$ cat src/rtl/muldiv_sequencer.sv
// muldiv_sequencer: multi-cycle MUL/DIV unit with HI/LO result registers.
// Runs a WIDTH-step shift-add multiply or a restoring divide, one bit per
// clock, and raises busy so issue can stall while an op is in flight.
// Optional macro MULDIV_SIGNED_EN: two's-complement operands (sign
// fix-up happens on the commit edge, so latency is unchanged).
module muldiv_sequencer #(
  parameter int WIDTH = 32,
  parameter int CNT_W = 6
) (
  input  logic             clk,
  input  logic             rst_n,
  input  logic             start,
  input  logic [3:0]       ALUcont,
  input  logic [WIDTH-1:0] op_a,
  input  logic [WIDTH-1:0] op_b,
  input  logic             flush,
  output logic             busy,
  output logic             done,
  output logic [WIDTH-1:0] hi,
  output logic [WIDTH-1:0] lo,
  output logic             div_by_zero
);

  typedef enum logic [1:0] {IDLE, CALC, DONE} state_t;

  localparam logic [3:0] OP_MUL = 4'h3;
  localparam logic [3:0] OP_DIV = 4'h4;

  state_t               state, state_nxt;
  logic [CNT_W-1:0]     cnt;
  logic [2*WIDTH-1:0]   acc;    // MUL: {partial product, multiplier}; DIV: {rem, dividend/quotient}
  logic [WIDTH-1:0]     opnd;   // multiplicand or divisor magnitude
  logic                 is_div;

  logic                 accept, div0, last;
  logic [WIDTH-1:0]     a_mag, b_mag;

  logic [WIDTH:0]       mul_sum;
  logic [2*WIDTH-1:0]   mul_nxt;
  logic [WIDTH:0]       rem_sh;
  logic [WIDTH-1:0]     rem_diff, rem_nxt;
  logic                 rem_ge;
  logic [2*WIDTH-1:0]   div_nxt;
  logic [2*WIDTH-1:0]   step;
  logic [WIDTH-1:0]     res_hi, res_lo;

`ifdef MULDIV_SIGNED_EN
  logic                 neg_q;  // product / quotient must be negated
  logic                 neg_r;  // remainder must be negated (dividend sign)
  logic [2*WIDTH-1:0]   prod_fix;
`endif

  assign accept = (state == IDLE) && start && !flush &&
                  ((ALUcont == OP_MUL) || (ALUcont == OP_DIV));
  assign div0   = accept && (ALUcont == OP_DIV) && (op_b == '0);
  assign last   = (state == CALC) && (cnt == CNT_W'(WIDTH-1));

`ifdef MULDIV_SIGNED_EN
  assign a_mag = op_a[WIDTH-1] ? (~op_a + 1'b1) : op_a;
  assign b_mag = op_b[WIDTH-1] ? (~op_b + 1'b1) : op_b;
`else
  assign a_mag = op_a;
  assign b_mag = op_b;
`endif

  // One iteration of each algorithm; the active one is selected by is_div.
  always_comb begin
    // shift-add multiply: add multiplicand to upper half if LSB set, shift right with carry
    mul_sum = {1'b0, acc[2*WIDTH-1:WIDTH]} + {1'b0, opnd};
    mul_nxt = acc[0] ? {mul_sum, acc[WIDTH-1:1]} : {1'b0, acc[2*WIDTH-1:1]};
    // restoring divide: shift {rem, dq} left, trial-subtract divisor
    rem_sh   = {acc[2*WIDTH-1:WIDTH], acc[WIDTH-1]};
    rem_ge   = (rem_sh >= {1'b0, opnd});
    rem_diff = rem_sh[WIDTH-1:0] - opnd;
    rem_nxt  = rem_ge ? rem_diff : rem_sh[WIDTH-1:0];
    div_nxt  = {rem_nxt, acc[WIDTH-2:0], rem_ge};
    step     = is_div ? div_nxt : mul_nxt;
    // commit values, with sign fix-up folded in when enabled
`ifdef MULDIV_SIGNED_EN
    prod_fix = neg_q ? (~step + 1'b1) : step;
    if (is_div) begin
      res_hi = neg_r ? (~step[2*WIDTH-1:WIDTH] + 1'b1) : step[2*WIDTH-1:WIDTH];
      res_lo = neg_q ? (~step[WIDTH-1:0] + 1'b1) : step[WIDTH-1:0];
    end else begin
      res_hi = prod_fix[2*WIDTH-1:WIDTH];
      res_lo = prod_fix[WIDTH-1:0];
    end
`else
    res_hi = step[2*WIDTH-1:WIDTH];
    res_lo = step[WIDTH-1:0];
`endif
  end

  // State register
  always_ff @(posedge clk or negedge rst_n) begin
    if (!rst_n) state <= IDLE;
    else        state <= state_nxt;
  end

  // Next-state and status outputs; flush wins over everything
  always_comb begin
    state_nxt = state;
    busy      = (state != IDLE);
    done      = 1'b0;
    case (state)
      IDLE: if (accept) state_nxt = div0 ? DONE : CALC;
      CALC: begin
        if (flush)     state_nxt = IDLE;
        else if (last) state_nxt = DONE;
      end
      DONE: begin
        done      = !flush;
        state_nxt = IDLE;
      end
      default: state_nxt = IDLE;
    endcase
  end

  // Datapath: operand latch on accept, one step per CALC edge, commit on last step
  always_ff @(posedge clk or negedge rst_n) begin
    if (!rst_n) begin
      cnt         <= '0;
      acc         <= '0;
      opnd        <= '0;
      is_div      <= 1'b0;
      hi          <= '0;
      lo          <= '0;
      div_by_zero <= 1'b0;
`ifdef MULDIV_SIGNED_EN
      neg_q       <= 1'b0;
      neg_r       <= 1'b0;
`endif
    end else if (accept) begin
      cnt    <= '0;
      is_div <= (ALUcont == OP_DIV);
      if (ALUcont == OP_DIV) begin
        opnd <= b_mag;
        acc  <= {{WIDTH{1'b0}}, a_mag};
      end else begin
        opnd <= a_mag;
        acc  <= {{WIDTH{1'b0}}, b_mag};
      end
`ifdef MULDIV_SIGNED_EN
      neg_q <= op_a[WIDTH-1] ^ op_b[WIDTH-1];
      neg_r <= op_a[WIDTH-1];
`endif
      if (div0) begin
        hi          <= op_a;
        lo          <= '1;
        div_by_zero <= 1'b1;
      end else begin
        div_by_zero <= 1'b0;
      end
    end else if (state == CALC && !flush) begin
      acc <= step;
      cnt <= cnt + 1'b1;
      if (last) begin
        hi <= res_hi;
        lo <= res_lo;
      end
    end
  end

endmodule
$ cat config.mk
export PLATFORM = ihp-sg13g2
export DESIGN_NAME = muldiv_sequencer
export DESIGN_NICKNAME = d
export VERILOG_FILES = /design/src/rtl/muldiv_sequencer.sv
export SDC_FILE = /design/constraint.sdc
export NUM_CORES = 1
export LEC_CHECK = 0
export BUFFER_PORTS_ARGS = -buffer_cell sg13g2_buf_2
export CAP_MARGIN = 20
export CORE_MARGIN = 24
export CORE_UTILIZATION = 50
export DETAILED_ROUTE_END_ITERATION = 10
export PLACE_DENSITY = 0.7
export SLEW_MARGIN = 20
export SYNTH_ARGS = -nofsm -noshare
export SYNTH_HDL_FRONTEND = slang
export SYNTH_SLANG_ARGS = --single-unit
$ cat constraint.sdc
create_clock -name clk -period 3 [get_ports clk]
set_input_delay 0.6 -clock clk [delete_from_list [all_inputs] [get_ports clk]]
set_output_delay 0.6 -clock clk [all_outputs]
set_load 0.1 [all_outputs]
==> impl_metrics.prom, run 1 <==
# TYPE chip_impl_metric gauge
chip_impl_metric{name="ys_ff_latch",unit=""} 170
chip_impl_metric{name="post_dp_cell_area",unit="µm²"} 25400
chip_impl_metric{name="power.static_leakage",unit="nW"} 1410
chip_impl_metric{name="worst_skew_late_latency",unit="ns"} 0.38
chip_impl_metric{name="crit_path_max_fanout",unit=""} 7
chip_impl_metric{name="place.detailed.hpwl",unit="mm"} 49.8
chip_impl_metric{name="worst_hold_slack",unit="ns"} 0.289
chip_impl_metric{name="clock_skew",unit="ns"} 0.0152
chip_impl_metric{name="power_per_cell_area",unit="nW/µm²"} 396
chip_impl_metric{name="die-area",unit="µm²"} 71900
chip_impl_metric{name="initial_antenna_violation_count",unit=""} 0
chip_impl_metric{name="post_cts.repair.setup_buffers",unit=""} 0
chip_impl_metric{name="number_of_buffers_created_by_cts",unit=""} 49
chip_impl_metric{name="layout.filler_cells",unit=""} 2704
chip_impl_metric{name="place.gp.congestion",unit=""} 0.538
chip_impl_metric{name="post-route-period-util",unit="%"} 90.6
chip_impl_metric{name="syn_area",unit="µm²"} 24200
chip_impl_metric{name="final.setup.tns",unit="ns"} 0
chip_impl_metric{name="port-buffer-count",unit=""} 138
chip_impl_metric{name="grt_max_degree",unit=""} 17
chip_impl_metric{name="worst_hold_path.num_cells",unit=""} 2
chip_impl_metric{name="grt_first_pass_wirelength",unit="mm"} 94.6
chip_impl_metric{name="synthCells",unit=""} 1808
chip_impl_info{name="hold_path_class",value="reg2reg"} 1
chip_impl_metric{name="wire_per_inst",unit="µm"} 30.7
chip_impl_metric{name="floorplan.core_area",unit="µm²"} 47400
chip_impl_metric{name="post-route-util",unit="%"} 57.0
chip_impl_metric{name="synth_sequential_area_ratio",unit="%"} 34.4
chip_impl_metric{name="clock.fmax",unit="GHz"} 0.368
chip_impl_metric{name="final-max-slew-violation-count",unit=""} 0
chip_impl_info{name="tritoncts_clock_tree",value="built"} 1
chip_impl_metric{name="num-nets-final",unit=""} 2100
chip_impl_info{name="endpoint_kind",value="flip-flop"} 1
chip_impl_metric{name="max-clock-path-buffers",unit=""} 3
chip_impl_metric{name="slew-limit-headroom",unit="%"} 78.7
chip_impl_metric{name="yosys_warnings",unit=""} 1
chip_impl_metric{name="placement_rows",unit=""} 57
chip_impl_info{name="worst_path_class_setup",value="reg2reg"} 1
chip_impl_metric{name="via_count_of_the_first_global_routing_pass",unit=""} 13427
chip_impl_metric{name="remaining_drc_errors",unit=""} 0
chip_impl_metric{name="drv_fanout",unit=""} 1
chip_impl_metric{name="dr.pass1.iters",unit=""} 5
chip_impl_metric{name="htree_levels",unit=""} 5
chip_impl_metric{name="setup-violations-final",unit=""} 0
chip_impl_metric{name="area.growth.synth_to_final",unit="%"} 11.3
chip_impl_metric{name="pin_count",unit=""} 139
chip_impl_metric{name="synth.distinct_cells",unit=""} 35
chip_impl_metric{name="worstRegToRegCells",unit=""} 16
chip_impl_metric{name="route.vias.total",unit=""} 13789
chip_impl_metric{name="drt_iter0_drc",unit=""} 1216
chip_impl_info{name="rsz0062_at_grt",value="no"} 1
chip_impl_metric{name="grt_overflow",unit=""} 0
chip_impl_metric{name="multiInputGateArea",unit="µm²"} 13600
chip_impl_metric{name="number_of_antenna_diodes",unit=""} 0
chip_impl_metric{name="antenna_violating_nets_post_route",unit=""} 0
chip_impl_metric{name="drt-total-wl",unit="mm"} 62.5
chip_impl_metric{name="drive_gt1_share",unit="%"} 10.5
chip_impl_info{name="synth_top_flop_cell",value="sg13g2_dfrbpq_1"} 1
chip_impl_metric{name="cts_sinks",unit=""} 170
chip_impl_metric{name="avgSynthCellArea",unit="µm²"} 13.4
chip_impl_metric{name="grt_util_all_layers",unit="%"} 11.1
chip_impl_info{name="status",value="finished with violations"} 1
chip_impl_info{name="failed_checks",value="fanout limit"} 1
chip_impl_metric{name="final_hold_viol_count",unit=""} 0
chip_impl_metric{name="floorplan.initialDensity",unit="%"} 51.2
chip_impl_info{name="critical_path.startpoint_type",value="flip-flop"} 1
chip_impl_metric{name="clk_pin_slew_worst_paths",unit="ns"} 0.03
chip_impl_metric{name="well_tap_count",unit=""} 0
chip_impl_metric{name="timing.final.crit_period",unit="ns"} 2.72
chip_impl_metric{name="maxCapViolations",unit=""} 0
chip_impl_metric{name="die_width",unit="µm"} 268
chip_impl_metric{name="via_per_inst",unit=""} 6.77
chip_impl_metric{name="power_total",unit="W"} 0.0107
chip_impl_metric{name="worst-endpoint-required",unit="ns"} 3.24
chip_impl_metric{name="postSynthNetCount",unit=""} 1880
chip_impl_metric{name="tightest_pin_transition",unit="ns"} 0.535
chip_impl_metric{name="seq_area",unit="µm²"} 8330
chip_impl_metric{name="final_area",unit="µm²"} 27000
chip_impl_info{name="ctsRootBufferMaster",value="sg13g2_buf_8"} 1
chip_impl_metric{name="die_height",unit="µm"} 268
chip_impl_metric{name="cp.arrival",unit="ns"} 2.96
chip_impl_metric{name="vdd_drop_max",unit="V"} 0.00578
## report_power, final
group          internal (W)  total [W]  switching, W
Sequential          0.00366    0.00412      0.000463
Clock               0.00159    0.00241      0.000820
Combinational       0.00168    0.00416       0.00248
Total               0.00693     0.0107       0.00376
## metal layers
layer	wire length [µm]	GRT usage, %	part of all wire (%)	vias to the layer above
Metal5	78	0	0.12	-
Metal4	3890	0.565	6.2	8
Metal3	27100	17.2	43	560
Metal2	31500	27.9	50	6494
Metal1	-	-	-	6727
## cells in the final DEF, fill, tap and decap left out, types with 14 or more instances in the layout
master / n
sg13g2_nand2b_1: 31
sg13g2_nor3_1: 35
sg13g2_a22oi_1: 69
sg13g2_o21ai_1: 270
sg13g2_nor4_1: 24
sg13g2_a221oi_1: 28
sg13g2_or3_1: 14
sg13g2_nand2_1: 190
sg13g2_nor2b_1: 34
sg13g2_buf_16: 16
sg13g2_inv_1: 117
sg13g2_nor2_1: 128
sg13g2_dfrbpq_1: 170
sg13g2_mux2_1: 77
sg13g2_a21o_1: 20
sg13g2_nand4_1: 16
sg13g2_or2_1: 41
sg13g2_and2_1: 31
sg13g2_buf_2: 149
sg13g2_buf_1: 203
sg13g2_buf_8: 35
sg13g2_nand3_1: 60
sg13g2_xnor2_1: 96
sg13g2_xor2_1: 27
sg13g2_a21oi_1: 110
## through the flow
step | cells | setup WS [ns]
6_report | 2036 | 0.283
5_1_grt | 2036 | 0.00783
4_1_cts | 2036 | 0.263
3_5_place_dp | 1977 | 0.275
3_3_place_gp | 1977 | 0.471
2_1_floorplan | 1808 | 0.823
## worst max-delay path: stages, from the launching register on
cell	delay (ns)
sg13g2_dfrbpq_1	0.18
sg13g2_buf_1	0.14
sg13g2_nor2b_1	0.12
sg13g2_nor3_1	0.20
sg13g2_o21ai_1	0.14
sg13g2_a21o_1	0.14
sg13g2_a221oi_1	0.20
sg13g2_or3_2	0.17
sg13g2_a22oi_1	0.12
sg13g2_o21ai_1	0.19
sg13g2_buf_1	0.21
sg13g2_buf_1	0.20
sg13g2_nand3_1	0.13
sg13g2_xnor2_1	0.13
sg13g2_a21oi_1	0.16
sg13g2_a21oi_1	0.08
sg13g2_a21oi_1	0.09
## Yosys cell counts, types with 27 or more instances
library cell       n  area, µm²
sg13g2_a22oi_1    69        749
sg13g2_dfrbpq_1  170       8330
sg13g2_nand2_1   190       1380
sg13g2_xnor2_1    96       1390
sg13g2_mux2_1     77       1400
sg13g2_a21oi_1   110        998
sg13g2_nor2b_1    34        308
sg13g2_and2_1     31        281
sg13g2_nor3_1     35        318
sg13g2_a221oi_1   28        406
sg13g2_buf_2      42        381
sg13g2_buf_1     120        871
sg13g2_nand2b_1   31        281
sg13g2_nand3_1    60        544
sg13g2_or2_1      41        372
sg13g2_nor2_1    128        929
sg13g2_inv_1     107        582
sg13g2_xor2_1     27        392
sg13g2_o21ai_1   270       2450
## area by class of cell
cell class	instances	area share, %
Inverter	110	2.24
Clock inverter	10	0.202
Multi-Input combinational cell	1340	50.3
Clock buffer	49	5.57
Timing Repair Buffer	357	10.8
Sequential cell	170	30.9
## final timing paths
path,start,to,slack [ns]
max,opnd[2],hi[2],0.28
min,hi[31],hi[31],0.29
max reg2reg,opnd[2],hi[2],0.28
min reg2reg,hi[31],hi[31],0.29
max in group asynchronous,rst_n,acc[49],1.70
min in group asynchronous,rst_n,opnd[1],0.70
## state kept, by name, indices dropped and copies added, names as in the netlist
name,flops
acc,64
is_div,1
state,2
div_by_zero,1
opnd,32
hi,32
lo,32
cnt,6
## cell families (layout without fill, tap and decap cells)
logic type / after synthesis / count (layout) / share of synthesized area (%)
flip-flops: 170 / 170 / 34.4
AO/OA/AOI/OAI: 497 / 497 / 20.0
XOR/XNOR: 123 / 123 / 7.36
multiplexers: 77 / 77 / 5.76
buffers and inverters: 298 / 526 / 9.62
AND/OR/NAND/NOR: 643 / 643 / 22.9
## repair_timing
action                     4_1_cts  5_1_grt
hold endpoints to repair         0        0
setup endpoints to repair        0        6
hold buffers                     0        0
resized for setup                0        1
Note: power is estimated with default switching activity, not from simulation.
==> inputs of run 2 (changes only) <==
PLACE_DENSITY = 0.78   (was 0.7)
SLEW_MARGIN = unset   (was 20)
==> impl_metrics.prom, run 2 (same netlist as run 1, synthesis figures left out) <==
# TYPE chip_impl_metric gauge
chip_impl_info{name="status",value="finished with violations"} 1
chip_impl_info{name="failed_checks",value="fanout limit"} 1
chip_impl_metric{name="comb_power_share",unit="%"} 39.5
chip_impl_metric{name="finalNonFillerCells",unit=""} 2037
chip_impl_metric{name="final-max-slew-violation-count",unit=""} 0
chip_impl_info{name="rsz0062_at_grt",value="no"} 1
chip_impl_metric{name="clock_skew",unit="ns"} 0.0127
chip_impl_metric{name="grt_util_all_layers",unit="%"} 11.2
chip_impl_metric{name="vdd_drop_max",unit="V"} 0.0110
chip_impl_metric{name="crit_path_max_fanout",unit=""} 6
chip_impl_metric{name="area.growth.synth_to_final",unit="%"} 11.2
chip_impl_metric{name="drv_fanout",unit=""} 1
chip_impl_info{name="highest_count_cells_in_the_layout_ignoring_fill_and_taps",value="sg13g2_o21ai_1, sg13g2_buf_1, sg13g2_nand2_1"} 1
chip_impl_metric{name="final_hold_viol_count",unit=""} 0
chip_impl_metric{name="number_of_antenna_diodes",unit=""} 0
chip_impl_metric{name="drt_iter0_drc",unit=""} 1330
chip_impl_metric{name="htree_levels",unit=""} 5
chip_impl_metric{name="maxCapViolations",unit=""} 0
chip_impl_metric{name="cts_hold_buf",unit=""} 0
chip_impl_metric{name="place.gp.congestion",unit=""} 0.552
chip_impl_metric{name="post-route-util",unit="%"} 56.9
chip_impl_metric{name="seq_power_share",unit="%"} 38.2
chip_impl_metric{name="remaining_drc_errors",unit=""} 0
chip_impl_metric{name="multiInputGateArea",unit="µm²"} 13600
chip_impl_metric{name="floorplan.core_area",unit="µm²"} 47400
chip_impl_metric{name="drive_gt1_share",unit="%"} 10.5
chip_impl_metric{name="worst-endpoint-required",unit="ns"} 3.23
chip_impl_metric{name="clock.fmax",unit="GHz"} 0.355
chip_impl_metric{name="route.vias.total",unit=""} 14190
chip_impl_metric{name="internal_power",unit="W"} 0.00695
chip_impl_metric{name="power.static_leakage",unit="nW"} 1420
chip_impl_metric{name="place.detailed.instances",unit=""} 1977
chip_impl_metric{name="well_tap_count",unit=""} 0
chip_impl_metric{name="sw_frac_of_total",unit="%"} 35.4
chip_impl_metric{name="grt_overflow",unit=""} 0
chip_impl_metric{name="setup_ws",unit="ns"} 0.183
chip_impl_metric{name="final.setup.tns",unit="ns"} 0
chip_impl_metric{name="layout.filler_cells",unit=""} 2681
chip_impl_info{name="tritoncts_clock_tree",value="built"} 1
chip_impl_metric{name="number_of_buffers_created_by_cts",unit=""} 49
chip_impl_metric{name="cp.arrival",unit="ns"} 3.05
chip_impl_metric{name="worst_skew_late_latency",unit="ns"} 0.38
chip_impl_metric{name="clk_pin_slew_worst_paths",unit="ns"} 0.03
chip_impl_metric{name="floorplan.initialDensity",unit="%"} 51.2
chip_impl_info{name="final_common_cell",value="sg13g2_o21ai_1"} 1
chip_impl_metric{name="net-switching-power",unit="W"} 0.00381
chip_impl_metric{name="drt-total-wl",unit="mm"} 62.4
chip_impl_metric{name="seq_area",unit="µm²"} 8330
chip_impl_metric{name="die_height",unit="µm"} 268
chip_impl_info{name="worst_path_class_setup",value="reg2reg"} 1
chip_impl_metric{name="placement_rows",unit=""} 57
chip_impl_metric{name="worst_hold_slack",unit="ns"} 0.296
chip_impl_metric{name="grt_max_degree",unit=""} 17
chip_impl_metric{name="via_count_of_the_first_global_routing_pass",unit=""} 13662
chip_impl_metric{name="cts_sinks",unit=""} 170
chip_impl_metric{name="timing.final.crit_period",unit="ns"} 2.82
chip_impl_info{name="ctsRootBufferMaster",value="sg13g2_buf_8"} 1
chip_impl_info{name="critical_path.startpoint_type",value="flip-flop"} 1
chip_impl_metric{name="num-nets-final",unit=""} 2101
chip_impl_metric{name="slew-limit-headroom",unit="%"} 69.0
chip_impl_metric{name="post-route-period-util",unit="%"} 93.9
chip_impl_info{name="largest-register",value="acc"} 1
chip_impl_metric{name="grt_first_pass_wirelength",unit="mm"} 95.6
chip_impl_metric{name="port-buffer-count",unit=""} 138
chip_impl_metric{name="power_per_cell_area",unit="nW/µm²"} 399
chip_impl_metric{name="die_width",unit="µm"} 268
chip_impl_metric{name="setup-violations-final",unit=""} 0
chip_impl_metric{name="tightest_pin_transition",unit="ns"} 0.776
chip_impl_metric{name="place.detailed.hpwl",unit="mm"} 49.6
chip_impl_metric{name="max-clock-path-buffers",unit=""} 3
chip_impl_metric{name="dr.pass1.iters",unit=""} 5
chip_impl_metric{name="dpl_worst_slack",unit="ns"} 0.284
chip_impl_metric{name="p_clk_share",unit="%"} 22.4
chip_impl_metric{name="die-area",unit="µm²"} 71900
chip_impl_metric{name="via_per_inst",unit=""} 6.97
chip_impl_metric{name="wire_per_inst",unit="µm"} 30.6
chip_impl_metric{name="initial_antenna_violation_count",unit=""} 0
chip_impl_info{name="endpoint_kind",value="flip-flop"} 1
chip_impl_metric{name="largest_register_ff_count",unit=""} 64
chip_impl_metric{name="pin_count",unit=""} 139
chip_impl_metric{name="antenna_violating_nets_post_route",unit=""} 0
chip_impl_info{name="hold_path_class",value="reg2reg"} 1
-- run 2: changes by cell type in the layout (fill, tap and decap cells not counted) --
cell,delta
sg13g2_buf_1,+2
sg13g2_buf_4,-2
sg13g2_buf_2,+2
sg13g2_buf_8,-1
-- run 2: metrics by stage --
stage               total power [W]  instance area [µm²]
CTS                          0.0106                27000
finish                       0.0108                27000
floorplan                   0.00742                24200
global placement            0.00811                25400
detailed placement          0.00822                25400
global route                 0.0113                27000
-- run 2: worst max-delay path: stages (launching register included) --
cell and delay, ns:
sg13g2_dfrbpq_1 0.22, sg13g2_buf_1 0.16, sg13g2_nor2b_1 0.16, sg13g2_nor3_1 0.10, sg13g2_or3_1 0.18, sg13g2_a221oi_1 0.20
sg13g2_o21ai_1 0.12, sg13g2_a221oi_1 0.39, sg13g2_o21ai_1 0.19, sg13g2_and2_1 0.11, sg13g2_a221oi_1 0.26, sg13g2_mux2_1 0.18
sg13g2_and4_1 0.16, sg13g2_o21ai_1 0.11, sg13g2_o21ai_1 0.13
-- run 2: power by group through the flow --
stage	clock (W)	combinational (W)	sequential (W)
after floorplan	0	0.00349	0.00393
after CTS	0.00240	0.00415	0.00409
final	0.00240	0.00425	0.00411
after global placement	0	0.00402	0.00410
after global routing	0.00251	0.00461	0.00416
after detailed placement	0	0.00411	0.00411
-- run 2: area by class of cell --
| class | count | share of cell area, % |
|---|---|---|
| timing repair buffer | 358 | 10.7 |
| multi-input combinational | 1340 | 50.4 |
| sequential | 170 | 30.9 |
| clock inverter | 10 | 0.202 |
| inverter | 110 | 2.24 |
| clock buffer | 49 | 5.58 |
-- run 2: per-layer routing --
layer | up-vias | wire, µm | GRT usage (%)
Metal1 | 6735 | - | -
Metal2 | 6670 | 30900 | 28.6
Metal3 | 778 | 26200 | 16.6
Metal4 | 7 | 5200 | 0.833
Metal5 | - | 38 | 0
-- run 2: what timing repair did --
action,in CTS,in global routing
setup buffers,0,1
resized for setup,0,1
hold endpoints to repair,0,0
setup endpoints to repair,0,2
-- run 2: path summary, 6_finish.rpt --
kind | cells after the start | startpoint | slack, ns | to
worst max-delay path | 14 | opnd[2] | 0.18 | acc[60]
worst min-delay path | 2 | hi[7] | 0.30 | hi[7]
worst max register to register | 14 | opnd[2] | 0.18 | acc[60]
worst min register to register | 2 | hi[7] | 0.30 | hi[7]
max in group asynchronous | 4 | rst_n | 1.70 | opnd[12]
min in group asynchronous | 1 | rst_n | 0.50 | lo[7]
